`config.mk`:
```
export PLATFORM = asap7
export DESIGN_NAME = uart_rx
export DESIGN_NICKNAME = d
export VERILOG_FILES = /design/src/rtl/uart_pkg.sv /design/src/rtl/uart_bit_timer.sv /design/src/rtl/uart_rx.sv
export SDC_FILE = /design/constraint.sdc
export NUM_CORES = 1
export LEC_CHECK = 0
export BUFFER_PORTS_ARGS = -buffer_cell BUFx4_ASAP7_75t_R
export CORE_ASPECT_RATIO = 1.5
export CORE_MARGIN = 1
export CORE_UTILIZATION = 45
export CORNER = BC
export CTS_BUF_LIST = BUFx8_ASAP7_75t_R
export DETAILED_ROUTE_END_ITERATION = 10
export GPL_ROUTABILITY_DRIVEN = 1
export PLACE_DENSITY = 0.7
export SLEW_MARGIN = 20
export SYNTH_ARGS = -nofsm -noshare
export SYNTH_HDL_FRONTEND = slang
export SYNTH_SLANG_ARGS = --single-unit
```
`constraint.sdc`:
```
# times in ps, capacitances in fF
create_clock -name clk -period 630 [get_ports clk]
set_clock_uncertainty 5 [all_clocks]
set_input_delay 31.5 -clock clk [delete_from_list [all_inputs] [get_ports clk]]
set_output_delay 31.5 -clock clk [all_outputs]
set_load 0.5 [all_outputs]
```
`src/rtl/uart_pkg.sv`:
```
// Shared UART definitions: counter width, receiver state encoding and the
// baud-select to bit-time-count table used by both transmit and receive paths.
package uart_pkg;

  localparam int CNT_W = 18;

  typedef logic [CNT_W-1:0] cnt_t;

  typedef enum logic [1:0] {
    S_IDLE,
    S_START,
    S_DATA,
    S_STOP
  } rx_state_e;

  function automatic int unsigned baud_rate(input int unsigned sel);
    case (sel)
      0:       return 300;
      1:       return 1200;
      2:       return 2400;
      3:       return 4800;
      4:       return 9600;
      5:       return 19200;
      6:       return 38400;
      7:       return 57600;
      8:       return 115200;
      9:       return 230400;
      10:      return 460800;
      11:      return 921600;
      default: return 115200;
    endcase
  endfunction

  // Bit time in clocks, rounded to nearest; all 16 selects packed into one
  // constant so the select path is a plain mux with no divider.
  function automatic logic [16*CNT_W-1:0] count_table(input int unsigned clk_hz);
    logic [16*CNT_W-1:0] tbl;
    int unsigned         rate;
    tbl = '0;
    for (int unsigned i = 0; i < 16; i++) begin
      rate = baud_rate(i);
      tbl[i*CNT_W +: CNT_W] = CNT_W'((clk_hz + rate / 2) / rate);
    end
    return tbl;
  endfunction

endpackage

```
`src/rtl/uart_bit_timer.sv`:
```
// Loadable down-counter: after a load, pulses tick once after either a full
// or a half period of clocks, then stops until loaded again.
module uart_bit_timer
  import uart_pkg::*;
(
  input  logic             clk,
  input  logic             reset,
  input  logic             load,
  input  logic             half,
  input  logic [CNT_W-1:0] period,
  output logic             tick
);

  cnt_t cnt_q;
  cnt_t load_val;
  logic run_q;

  assign load_val = half ? {1'b0, period[CNT_W-1:1]} : period;

  // NOTE: clocked state uses non-blocking assignments so every register
  // samples pre-edge values regardless of process ordering.
  always_ff @(posedge clk or negedge reset) begin
    if (!reset) begin
      cnt_q <= '0;
      run_q <= 1'b0;
    end else if (load) begin
      cnt_q <= load_val - cnt_t'(1);
      run_q <= 1'b1;
    end else if (run_q) begin
      if (cnt_q == '0) run_q <= 1'b0;
      else             cnt_q <= cnt_q - cnt_t'(1);
    end
  end

  assign tick = run_q && (cnt_q == '0);

endmodule

```
`src/rtl/uart_rx.sv`:
```
// UART receiver: mid-bit sampling of a synchronized rx line, 7/8-bit
// characters with optional parity, and a ready/read host handshake.
module uart_rx
  import uart_pkg::*;
#(
  parameter int unsigned CLK_HZ = 50_000_000
) (
  input  logic       clk,
  input  logic       reset,
  input  logic       rx,
  input  logic       eight,
  input  logic       pen,
  input  logic       ohel,
  input  logic [3:0] baud,
  input  logic       read,
  output logic [7:0] data,
  output logic       rxrdy,
  output logic       perr,
  output logic       ferr,
  output logic       ovf
);

  localparam logic [16*CNT_W-1:0] N_TBL = count_table(CLK_HZ);

  logic [1:0] sync_q;
  logic       rx_s;
  rx_state_e  state_q, state_d;
  logic       armed_q;
  logic [3:0] bit_cnt_q;
  logic [8:0] shift_q;
  logic       eight_q, pen_q, ohel_q;
  cnt_t       n_q, n_sel, period;
  logic       tick, tmr_load, tmr_half, start_det, shift_en, frame_done;
  logic [3:0] nbits;
  logic [8:0] rcv;
  logic [7:0] data_new;
  logic       par_bit, perr_new;

  assign rx_s  = sync_q[1];
  assign n_sel = N_TBL[int'(baud) * CNT_W +: CNT_W];
  assign nbits = 4'd7 + {3'b000, eight_q} + {3'b000, pen_q};

  // Idle-high reset value keeps a low line during reset from looking like a start bit.
  always_ff @(posedge clk or negedge reset) begin
    if (!reset) sync_q <= 2'b11;
    else        sync_q <= {sync_q[0], rx};
  end

  always_ff @(posedge clk or negedge reset) begin
    if (!reset) state_q <= S_IDLE;
    else        state_q <= state_d;
  end

  // NOTE: every output of this block gets a default first, so no path leaves
  // a signal unassigned and no latch is inferred.
  always_comb begin
    state_d    = state_q;
    tmr_load   = 1'b0;
    tmr_half   = 1'b0;
    start_det  = 1'b0;
    shift_en   = 1'b0;
    frame_done = 1'b0;
    case (state_q)
      S_IDLE: if (armed_q && !rx_s) begin
        state_d   = S_START;
        tmr_load  = 1'b1;
        tmr_half  = 1'b1;
        start_det = 1'b1;
      end
      S_START: if (tick) begin
        if (!rx_s) begin
          state_d  = S_DATA;
          tmr_load = 1'b1;
        end else begin
          state_d = S_IDLE;
        end
      end
      S_DATA: if (tick) begin
        shift_en = 1'b1;
        tmr_load = 1'b1;
        if (bit_cnt_q == nbits - 4'd1) state_d = S_STOP;
      end
      S_STOP: if (tick) begin
        frame_done = 1'b1;
        state_d    = S_IDLE;
      end
      default: state_d = S_IDLE;
    endcase
  end

  assign period = start_det ? n_sel : n_q;

  uart_bit_timer u_timer (
    .clk    (clk),
    .reset  (reset),
    .load   (tmr_load),
    .half   (tmr_half),
    .period (period),
    .tick   (tick)
  );

  // A start needs a high level seen in IDLE first, so a line stuck low after
  // a framing error does not retrigger until it returns high and falls again.
  always_ff @(posedge clk or negedge reset) begin
    if (!reset) begin
      armed_q   <= 1'b0;
      bit_cnt_q <= '0;
      shift_q   <= '0;
      eight_q   <= 1'b1;
      pen_q     <= 1'b0;
      ohel_q    <= 1'b0;
      n_q       <= '0;
    end else begin
      if (state_q != S_IDLE) armed_q <= 1'b0;
      else if (rx_s)         armed_q <= 1'b1;
      if (start_det) begin
        eight_q   <= eight;
        pen_q     <= pen;
        ohel_q    <= ohel;
        n_q       <= n_sel;
        bit_cnt_q <= '0;
      end else if (shift_en) begin
        bit_cnt_q <= bit_cnt_q + 4'd1;
      end
      if (shift_en) shift_q <= {rx_s, shift_q[8:1]};
    end
  end

  // After nbits right-shifts the first received bit sits at 9-nbits.
  always_comb begin
    rcv      = shift_q >> (4'd9 - nbits);
    data_new = eight_q ? rcv[7:0] : {1'b0, rcv[6:0]};
    par_bit  = eight_q ? rcv[8] : rcv[7];
    perr_new = pen_q & ((^data_new ^ par_bit) != ohel_q);
  end

  always_ff @(posedge clk or negedge reset) begin
    if (!reset) begin
      data  <= 8'h00;
      rxrdy <= 1'b0;
      perr  <= 1'b0;
      ferr  <= 1'b0;
      ovf   <= 1'b0;
    end else if (frame_done) begin
      data  <= data_new;
      rxrdy <= 1'b1;
      ferr  <= ~rx_s;
      perr  <= perr_new;
      ovf   <= rxrdy & ~read;
    end else if (read) begin
      rxrdy <= 1'b0;
      perr  <= 1'b0;
      ferr  <= 1'b0;
      ovf   <= 1'b0;
    end
  end

endmodule

```
## Word level (Yosys, flattened, before mapping)

Cells that the tools add are included.
Widths: inputs -> output; s select.

- Register bits after elaboration: 70
- Output and inout bits: 12

- Add/sub/neg operators: 7
- Multiply operators: 1
- Eq/ne operators: 11
- Shift operators: 2
- Muxes and demuxes: 34
- Bitwise operators: 5
- Reduce and logical (&&, ||, !) cells: 13

Operators by type and width:

| operator | number |
|---|---|
| $shiftx 288x10->18 const A | 1 |
| $mux 18 | 5 |
| $sub 18x1->18 const B | 2 |
| $logic_not 18->1 | 1 |
| $mux 1 | 18 |
| $mux 2 | 6 |
| $ne 2x2->1 const B | 6 |
| $reduce_bool 2->1 | 5 |
| $shr 9x4->9 | 1 |
| $mul 4x4->8 const B | 1 |
| $mux 4 | 2 |
| $mux 8 | 1 |
| $pmux 2 s4 | 1 |
| $reduce_xor 8->1 | 1 |
| $reduce_and 5->1 | 1 |
| $add 3x1->4 const A | 1 |
| $add 4x1->4 | 1 |
| $add 4x1->4 const B | 1 |
| $eq 2x2->1 const B | 2 |
| $eq 4x4->1 | 1 |
| $sub 4x1->4 const B | 1 |
| $sub 4x4->4 const A | 1 |
| $pmux 1 s3 | 1 |
| $and 1x1->1 | 2 |
| other kinds (8) | 10 |

## Longest topological paths before layout

Gate-level depths: netlist of the first run.

- Depth in word-level cells: 10
- Mapped depth: 11

## By module

A second synthesis of the first run with hierarchy kept.

- Cell total of the unflattened synthesis: 464
- Area, all modules: 65.348 sq um

Modules (own cells, without submodules):

| module | times used | cells an instance | area each (sq um) |
|---|---|---|---|
| uart_rx | 1 | 276 | 40.970 |
| uart_bit_timer | 1 | 188 | 24.378 |

## Worst setup path before layout of the first run

Ideal clock, no wire load.

- Path type: reg2reg
- Start point: register state_q[1]
- End point: register u_timer.cnt_q[14]
- Setup time: 14.7 ps
- Arrival: 285.2 ps
- Data required time: 610.3 ps
- Slack: 325.2 ps
- Cell stages (with the launch flop): 11
- Period minus slack after synthesis: 304.8 ps
- Cells stage by stage: DFFASRHQNx1 NAND2x2 OR2x2 AO211x2 AND2x4 BUFx3 OA21x2 AND4x2 AND4x2 XNOR2x1 OA21x2

- Cells in the longest elaborated chain, start to end: 6
- Elaborated cells between the ends (all ways): 12
- Classes of those cells: add/sub (1); eq/ne (3); mux (5); reduce/logical (3)

Ends and longest elaborated chain:

| item | RTL line | source |
|---|---|---|
| start: declaration | uart_rx.sv:27 | `rx_state_e state_q, state_d;` |
| start signal: assignment | uart_rx.sv:51 | `else state_q <= state_d;` |
| $logic_not 2->1 | uart_rx.sv:63 | `case (state_q)` |
| $mux 1 | uart_rx.sv:63 |  |
| $mux 18 | uart_rx.sv:91 | `assign period = start_det ? n_sel : n_q;` |
| $mux 18 | uart_bit_timer.sv:18 | `assign load_val = half ? {1'b0, period[CNT_W-1:1]} : period;` |
| $sub 18x1->18 | uart_bit_timer.sv:27 | `cnt_q <= load_val - cnt_t'(1);` |
| $mux 18 | uart_bit_timer.sv:26 | `end else if (load) begin` |
| end signal: assignment | uart_bit_timer.sv:27 |  |
| end signal: assignment | uart_bit_timer.sv:31 | `else cnt_q <= cnt_q - cnt_t'(1);` |
| end: declaration | uart_bit_timer.sv:14 | `cnt_t cnt_q;` |

Several ways; a longest one is shown, not always the timed one.
A chain may end at the register's enable or synchronous reset.

## Worst setup path after layout of the first run

- Start point: register state_q[0]
- End point: register u_timer.cnt_q[14]

Same word-level chain as after synthesis.

==> results of run 1 <==
[where the power goes]
part           leakage, nW  internal (W)  switching (W)  total (W)
Sequential            7.58      0.000193      0.0000512   0.000244
Clock                 1.70     0.0000697      0.0000663   0.000136
Combinational         29.3      0.000227       0.000175   0.000402
[final timing paths]
path | slack [ps] | start | endpoint
hold / removal | 2 | rx | sync_q[0]
min in group asynchronous | 7 | reset | ovf
setup / recovery | 211 | state_q[0] | u_timer.cnt_q[14]
max in group asynchronous | 552 | reset | eight_q
setup reg to reg | 211 | state_q[0] | u_timer.cnt_q[14]
hold reg to reg | 27 | sync_q[0] | sync_q[1]
[cells in the final DEF (no fill, tap or decap), drive strengths merged, types with 12 or more instances in the layout]
cell,instances
AND3,20
OAI21,12
XNOR2,23
NOR2,23
AO21,43
TIEHI,70
OA21,23
NAND2,22
AND4,17
INV,54
BUF,34
DFFASRHQN,70
OA211,12
OR3,16
AOI21,18
OR2,13
AND2,29
[worst reg2reg max path, stage by stage (launching register included)]
cell         delay [ps]
DFFASRHQNx1          66
INVx1                24
OR3x1                97
NAND2x1              81
AO31x2               28
AND4x2               36
AND4x2               35
XNOR2x1              17
OA21x2               16
[cells by family (layout without fill, tap and decap cells)]
| logic type | after synthesis | count (layout) | share of synthesized area, % |
|---|---|---|---|
| other cells | 1 | 70 | 0.0664 |
| buf+inv | 72 | 88 | 6.25 |
| simple gates | 151 | 151 | 21.9 |
| flops | 70 | 70 | 40.3 |
| xor+xnor | 27 | 27 | 6.62 |
| compound gates | 140 | 140 | 24.8 |
[sequential cells by signal (all words and copies together) (netlist names)]
name / flops
pen_q: 1
u_timer.run_q: 1
rxrdy: 1
armed_q: 1
ohel_q: 1
bit_cnt_q: 4
eight_q: 1
data: 8
n_q: 18
u_timer.cnt_q: 18
ovf: 1
ferr: 1
perr: 1
shift_q: 9
sync_q: 2
state_q: 2
[final cells by class]
class                           count  area (um2)  area share [%]
Tie cell                           70        3.06            4.11
Clock buffer                        9        1.57            2.11
Sequential cell                    70        26.5            35.6
Multi-Input combinational cell    318        35.1            47.2
Inverter                           48        2.11            2.84
Tap cell                          108        3.15            4.23
Clock inverter                      6       0.467           0.626
Timing Repair Buffer               25        2.48            3.33
[per-stage QoR]
step / hold WS [ps] / setup WS (ps) / power, W / util (%) / area (um2)
2_1_floorplan: 0.708 / 325 / 0.000609 / - / 68.8
3_3_place_gp: 27.4 / 229 / 0.000643 / 50.5 / 72.3
3_5_place_dp: 27.1 / 220 / 0.000647 / 50.5 / 72.3
4_1_cts: 1.32 / 219 / 0.000784 / 52.0 / 74.5
5_1_grt: 1.14 / 202 / 0.000808 / 52.0 / 74.5
6_report: 1.92 / 211 / 0.000782 / 52.0 / 74.5
[what timing repair did]
action,in CTS,in global routing
setup buffers,0,0
hold buffers,2,0
endpoints found under the hold margin,2,0
[per-layer routing]
metal  GRT usage (%)  up-vias  wire length, um
M1                 -     1682                -
M2              15.8     2508              414
M3              19.4      179              755
M4              1.27       24               76
M5              2.68        0               32
M6                 0        0                0
M7                 0        -                0
==> metrics.csv, run 1 <==
stage,metric,value,unit
routing,first_pass_iters,3,
synth,synth_ff_type,DFFASRHQNx1,
finish,synthToLayoutAreaGrowth,13.2,%
pwr,power.density,10500,nW/um2
worst_hold_path,min_delay_path_depth,2,
synth,syn_inst,461,
placed_design,gp_congestion,0.565,
job,max_cap_viol_count,0,
global_routing,gr-usage-all-layers,8.17,%
global_routing,grt_pass1_wl,2.07,mm
synth,yosysTopAreaCell,DFFASRHQNx1,
die,num_rows,54,
die,die_h,16.8,um
sta,fin_crit_sh,66.4,%
die,coreArea,143,um2
routing,drtIter0Drc,84,
worst_setup_path,cp_cell_sequence,"INVx1, OR3x1, NAND2x1, AO31x2, AND4x2, AND4x2, XNOR2x1, OA21x2",
synth,yosysMostFrequentCell,DFFASRHQNx1,
finish,layout.nets,553,
worst_setup_path,critPathKind,flip-flop to flip-flop,
sta,max_freq,2390,MHz
synth,synth_warnings,1,
sta,slew_headroom,31.6,%
clock_tree,htree_levels,3,
sta,rsz0062_at_grt,false,
worst_setup_path,cpPeakStageDelay,97,ps
worst_hold_path,holdCritPathClass,primary input to flip-flop,
clock_tree,cts_tree,done,
worst_setup_path,critical-path-slowest-cell,OR3x1,
placed_design,dpl.hpwl,962,um
finish,drive_gt1_share,29.5,%
routing,drc_errors,0,
synth,synth_seq_area_share,40.3,%
routing,routed_via_density,6.72,
routing,vias,4393,
clock_tree,cts-buffers-inserted,9,
worst_setup_path,end_kind,flip-flop,
pwr,power_leakage,38.6,nW
clock_tree,path_clk_slew,12,ps
synth,synth.ff_latch_count,70,
worst_setup_path,path_max_fanout,35,
global_routing,globalRoute.totalOverflow,0,
finish,diodes,0,
worst_setup_path,cp.depth,8,
die,dieWidth,11.9,um
synth,netlist_top_cells_count,"DFFASRHQNx1, INVx1, AO21x1",
synth,async_flop_share,100,%
die,dieArea,200,um2
placed_design,place_inst,637,
global_routing,grt_pass1_vias,4185,
clock_tree,clockRootBuffer,BUFx8,
sta,finalMaxSlewViolations,0,
global_routing,grt_start_max_net_pins,71,
finish,final_cells,654,
routing,wirelength,1.28,mm
worst_setup_path,cp.required,652,ps
finish,fillCellCount,751,
status,status,"finished, final reports clean",
worst_setup_path,crit_arrival,441,ps
placed_design,port-buffer-count,22,
synth,synth_cell_types,45,
synth,syn_area,65.8,um2
worst_setup_path,worst-path-buf-inv,1,
worst_setup_path,rr_worst_depth,8,
die,start_util,45.9,%
worst_setup_path,startpoint_type,flip-flop,
sta,setup-tns-final,0,ps
synth,syn_area_per_cell,0.143,um2
clock_tree,clock_path_buffers,2,
synth,netlist.area_leader.share,40.3,%
clock_tree,cts_resized,0,
sta,setup_viol,0,
clock_tree,cts_num_sinks,70,
routing,wl_per_cell,1.96,um
worst_setup_path,critPathTopFamily,simple AND/OR/NAND/NOR gates,
routing,ant_nets,0,
sta,hold_viol_final,0,
sta,post-route-min-period,419,ps
sta,tightestPinTransition,219,ps
clock_tree,clk_latency,42,ps
pwr,ir_drop,4520,uV
worst_setup_path,timing.critical_path.mode_cell,AND4x2,
synth,synth_area_leaders,"DFFASRHQNx1, XNOR2x2, AO21x1",
die,io_pins,23,
Note: power is estimated with default switching activity, not from simulation.
==> run 2, diff against run 1 <==
Settings changed: PLACE_DENSITY 0.7 to 0.72.
Clock period 630 ps to 340 ps, I/O delays scaled along.
==> metrics.csv, run 2 (synthesis gave the netlist of run 1 again) <==
stage,metric,value,unit,change
clock_tree,path_clk_slew,13,ps,was 12 ps
routing,wirelength,1.28,mm,about the same
die,start_util,45.9,%,unchanged
finish,multi_input_comb_area,35.1,um2,unchanged
routing,drtIter0Drc,78,,was 84
pwr,power,0.00146,W,was 0.000782 W
finish,top_regs,"n_q: 18 flops, u_timer.cnt_q: 18 flops, shift_q: 9 flops",,unchanged
routing,vias,4431,,"was 4,393"
routing,routed_via_density,6.62,,was 6.72
routing,wl_per_cell,1.92,um,was 1.96 um
sta,slew_headroom,58.9,%,was 31.6%
pwr,ir_drop,7550,uV,was 4520 uV
die,num_rows,54,,unchanged
clock_tree,clock_path_buffers,2,,unchanged
placed_design,port-buffer-count,22,,unchanged
die,dieWidth,11.9,um,unchanged
finish,drive_gt1_share,31.4,%,was 29.5%
die,dieArea,200,um2,unchanged
pwr,power_switching,0.000546,W,was 0.000292 W
sta,tightestPinTransition,131,ps,was 219 ps
worst_setup_path,r2r-start,u_timer.cnt_q[12],,was state_q[0]
die,coreArea,143,um2,unchanged
routing,drc_errors,0,,unchanged
routing,first_pass_iters,4,,was 3
clock_tree,hold_buffers,7,,was 2
pwr,pwr-share-seq,30.7,%,was 31.2%
clock_tree,htree_levels,3,,unchanged
clock_tree,clk_latency,42,ps,about the same
sta,hold_viol_final,0,,unchanged
sta,fin_crit_sh,92.9,%,was 66.4%
sta,setup-tns-final,0,ps,unchanged
global_routing,grt_pass1_vias,4221,,"was 4,185"
worst_setup_path,path_max_fanout,8,,was 35
worst_setup_path,crit_arrival,338,ps,was 441 ps
placed_design,gp_congestion,0.550,,was 0.565
worst_hold_path,holdCritPathClass,primary input to flip-flop,,unchanged
pwr,internal-power,0.000915,W,was 0.000490 W
pwr,power_frac_clock,18.0,%,was 17.4%
finish,post-route-util,52.9,%,was 52.0%
worst_setup_path,startpoint_type,flip-flop,,unchanged
clock_tree,cts-buffers-inserted,9,,unchanged
worst_hold_path,min_delay_path_depth,3,,was 2
pwr,power_leakage,40.1,nW,was 38.6 nW
routing,wl_m3,770,um,was 755 um
finish,fillCellCount,733,,was 751
routing,m2_length,418,um,was 414 um
placed_design,dpl.hpwl,1.00,mm,was 962 um
sta,setup_viol,0,,unchanged
finish,layout_common_cells,"DFFASRHQNx1, TIEHIx1, INVx1",,unchanged
finish,fin_area,75.9,um2,was 74.5 um2
worst_hold_path,hp-start,eight,,was rx
routing,ant_nets,0,,unchanged
worst_setup_path,end_kind,flip-flop,,unchanged
worst_setup_path,rr_worst_depth,9,,was 8
status,status,"finished, final reports clean",,unchanged
placed_design,dp_slack,29.4,ps,was 220 ps
clock_tree,cts_resized,0,,unchanged
global_routing,grt_start_max_net_pins,71,,unchanged
routing,wl_m4,66,um,was 76 um
clock_tree,clockRootBuffer,BUFx8,,unchanged
sta,rsz0062_at_grt,false,,unchanged
worst_setup_path,r2r_end,u_timer.cnt_q[14],,unchanged
global_routing,gr-usage-all-layers,8.22,%,was 8.17%
pwr,switching_share,37.4,%,about the same
die,die_h,16.8,um,unchanged
sta,max_freq,3170,MHz,was 2390 MHz
sta,finalMaxSlewViolations,0,,unchanged
worst_setup_path,reg2reg_slack,24,ps,was 211 ps
worst_setup_path,critPathKind,flip-flop to flip-flop,,unchanged
die,io_pins,23,,unchanged
placed_design,placedInstanceArea,73.2,um2,was 72.3 um2
clock_tree,cts_tree,done,,unchanged
global_routing,globalRoute.totalOverflow,0,,unchanged
worst_setup_path,cp.required,362,ps,was 652 ps
finish,seq_area,26.5,um2,unchanged
pwr,power.density,19300,nW/um2,"was 10,500 nW/um2"
finish,diodes,0,,unchanged
job,max_cap_viol_count,0,,unchanged
worst_hold_path,holdPathEnd,eight_q,,was sync_q[0]
clock_tree,cts_num_sinks,70,,unchanged
clock_tree,post-cts-setup-buffers,0,,unchanged
finish,layout.nets,567,,was 553
global_routing,grt_pass1_wl,2.07,mm,about the same
routing,highest_layer,M5,,unchanged
sta,layout_setup_ws,24.3,ps,was 211 ps
pwr,pwr-share-comb,51.3,%,was 51.4%
sta,post-route-min-period,316,ps,was 419 ps
finish,synthToLayoutAreaGrowth,15.2,%,was 13.2%
==> run 2: worst max path at each step <==
stage	cells past startpoint	slack, ps	startpoint	endpoint
CTS	9	27	u_timer.cnt_q[12]	u_timer.cnt_q[14]
floorplan	10	35	state_q[1]	u_timer.cnt_q[14]
detailed placement	9	29	u_timer.cnt_q[12]	u_timer.cnt_q[14]
global placement	9	31	u_timer.cnt_q[12]	u_timer.cnt_q[14]
finish	9	24	u_timer.cnt_q[12]	u_timer.cnt_q[14]
global route	10	15	armed_q	u_timer.cnt_q[15]
==> run 2: per-stage QoR <==
stage / hold slack [ps] / cells
finish: 2.08 / 669
global route: 0.124 / 669
CTS: 1.03 / 669
detailed placement: 18.3 / 646
global placement: 18.4 / 646
floorplan: -13.8 / 530
==> run 2: layout make-up <==
cell class,instances,area share [%]
Multi-Input combinational cell,318,46.3
Sequential cell,70,35.0
Timing Repair Buffer,39,4.86
Tap cell,108,4.15
Tie cell,70,4.04
Inverter,48,2.79
Clock buffer,9,2.08
Clock inverter,7,0.788
==> run 2: critical path, stage by stage (launching register included) <==
cell and delay, ps:
DFFASRHQNx1 58, AND4x1 28, AND4x1 25, OA211x2 34, AND3x4 24, OA31x2 21
AND4x2 35, AND4x2 33, XNOR2x1 17, OA21x2 16
==> run 2: power groups by stage <==
stage | Combinational, W | Sequential [W] | Clock [W]
5_1_grt | 0.000779 | 0.000453 | 0.000276
3_5_place_dp | 0.000746 | 0.000453 | 0
3_3_place_gp | 0.000740 | 0.000452 | 0
2_1_floorplan | 0.000702 | 0.000426 | 0
6_report | 0.000750 | 0.000448 | 0.000264
4_1_cts | 0.000750 | 0.000448 | 0.000267
==> run 2: per-layer routing <==
metal | vias to the layer above | GRT usage, %
M4 | 26 | 1.48
M2 | 2532 | 15.5
M3 | 163 | 19.9
M7 | - | 0
M1 | 1710 | -
M5 | 0 | 2.39
M6 | 0 | 0
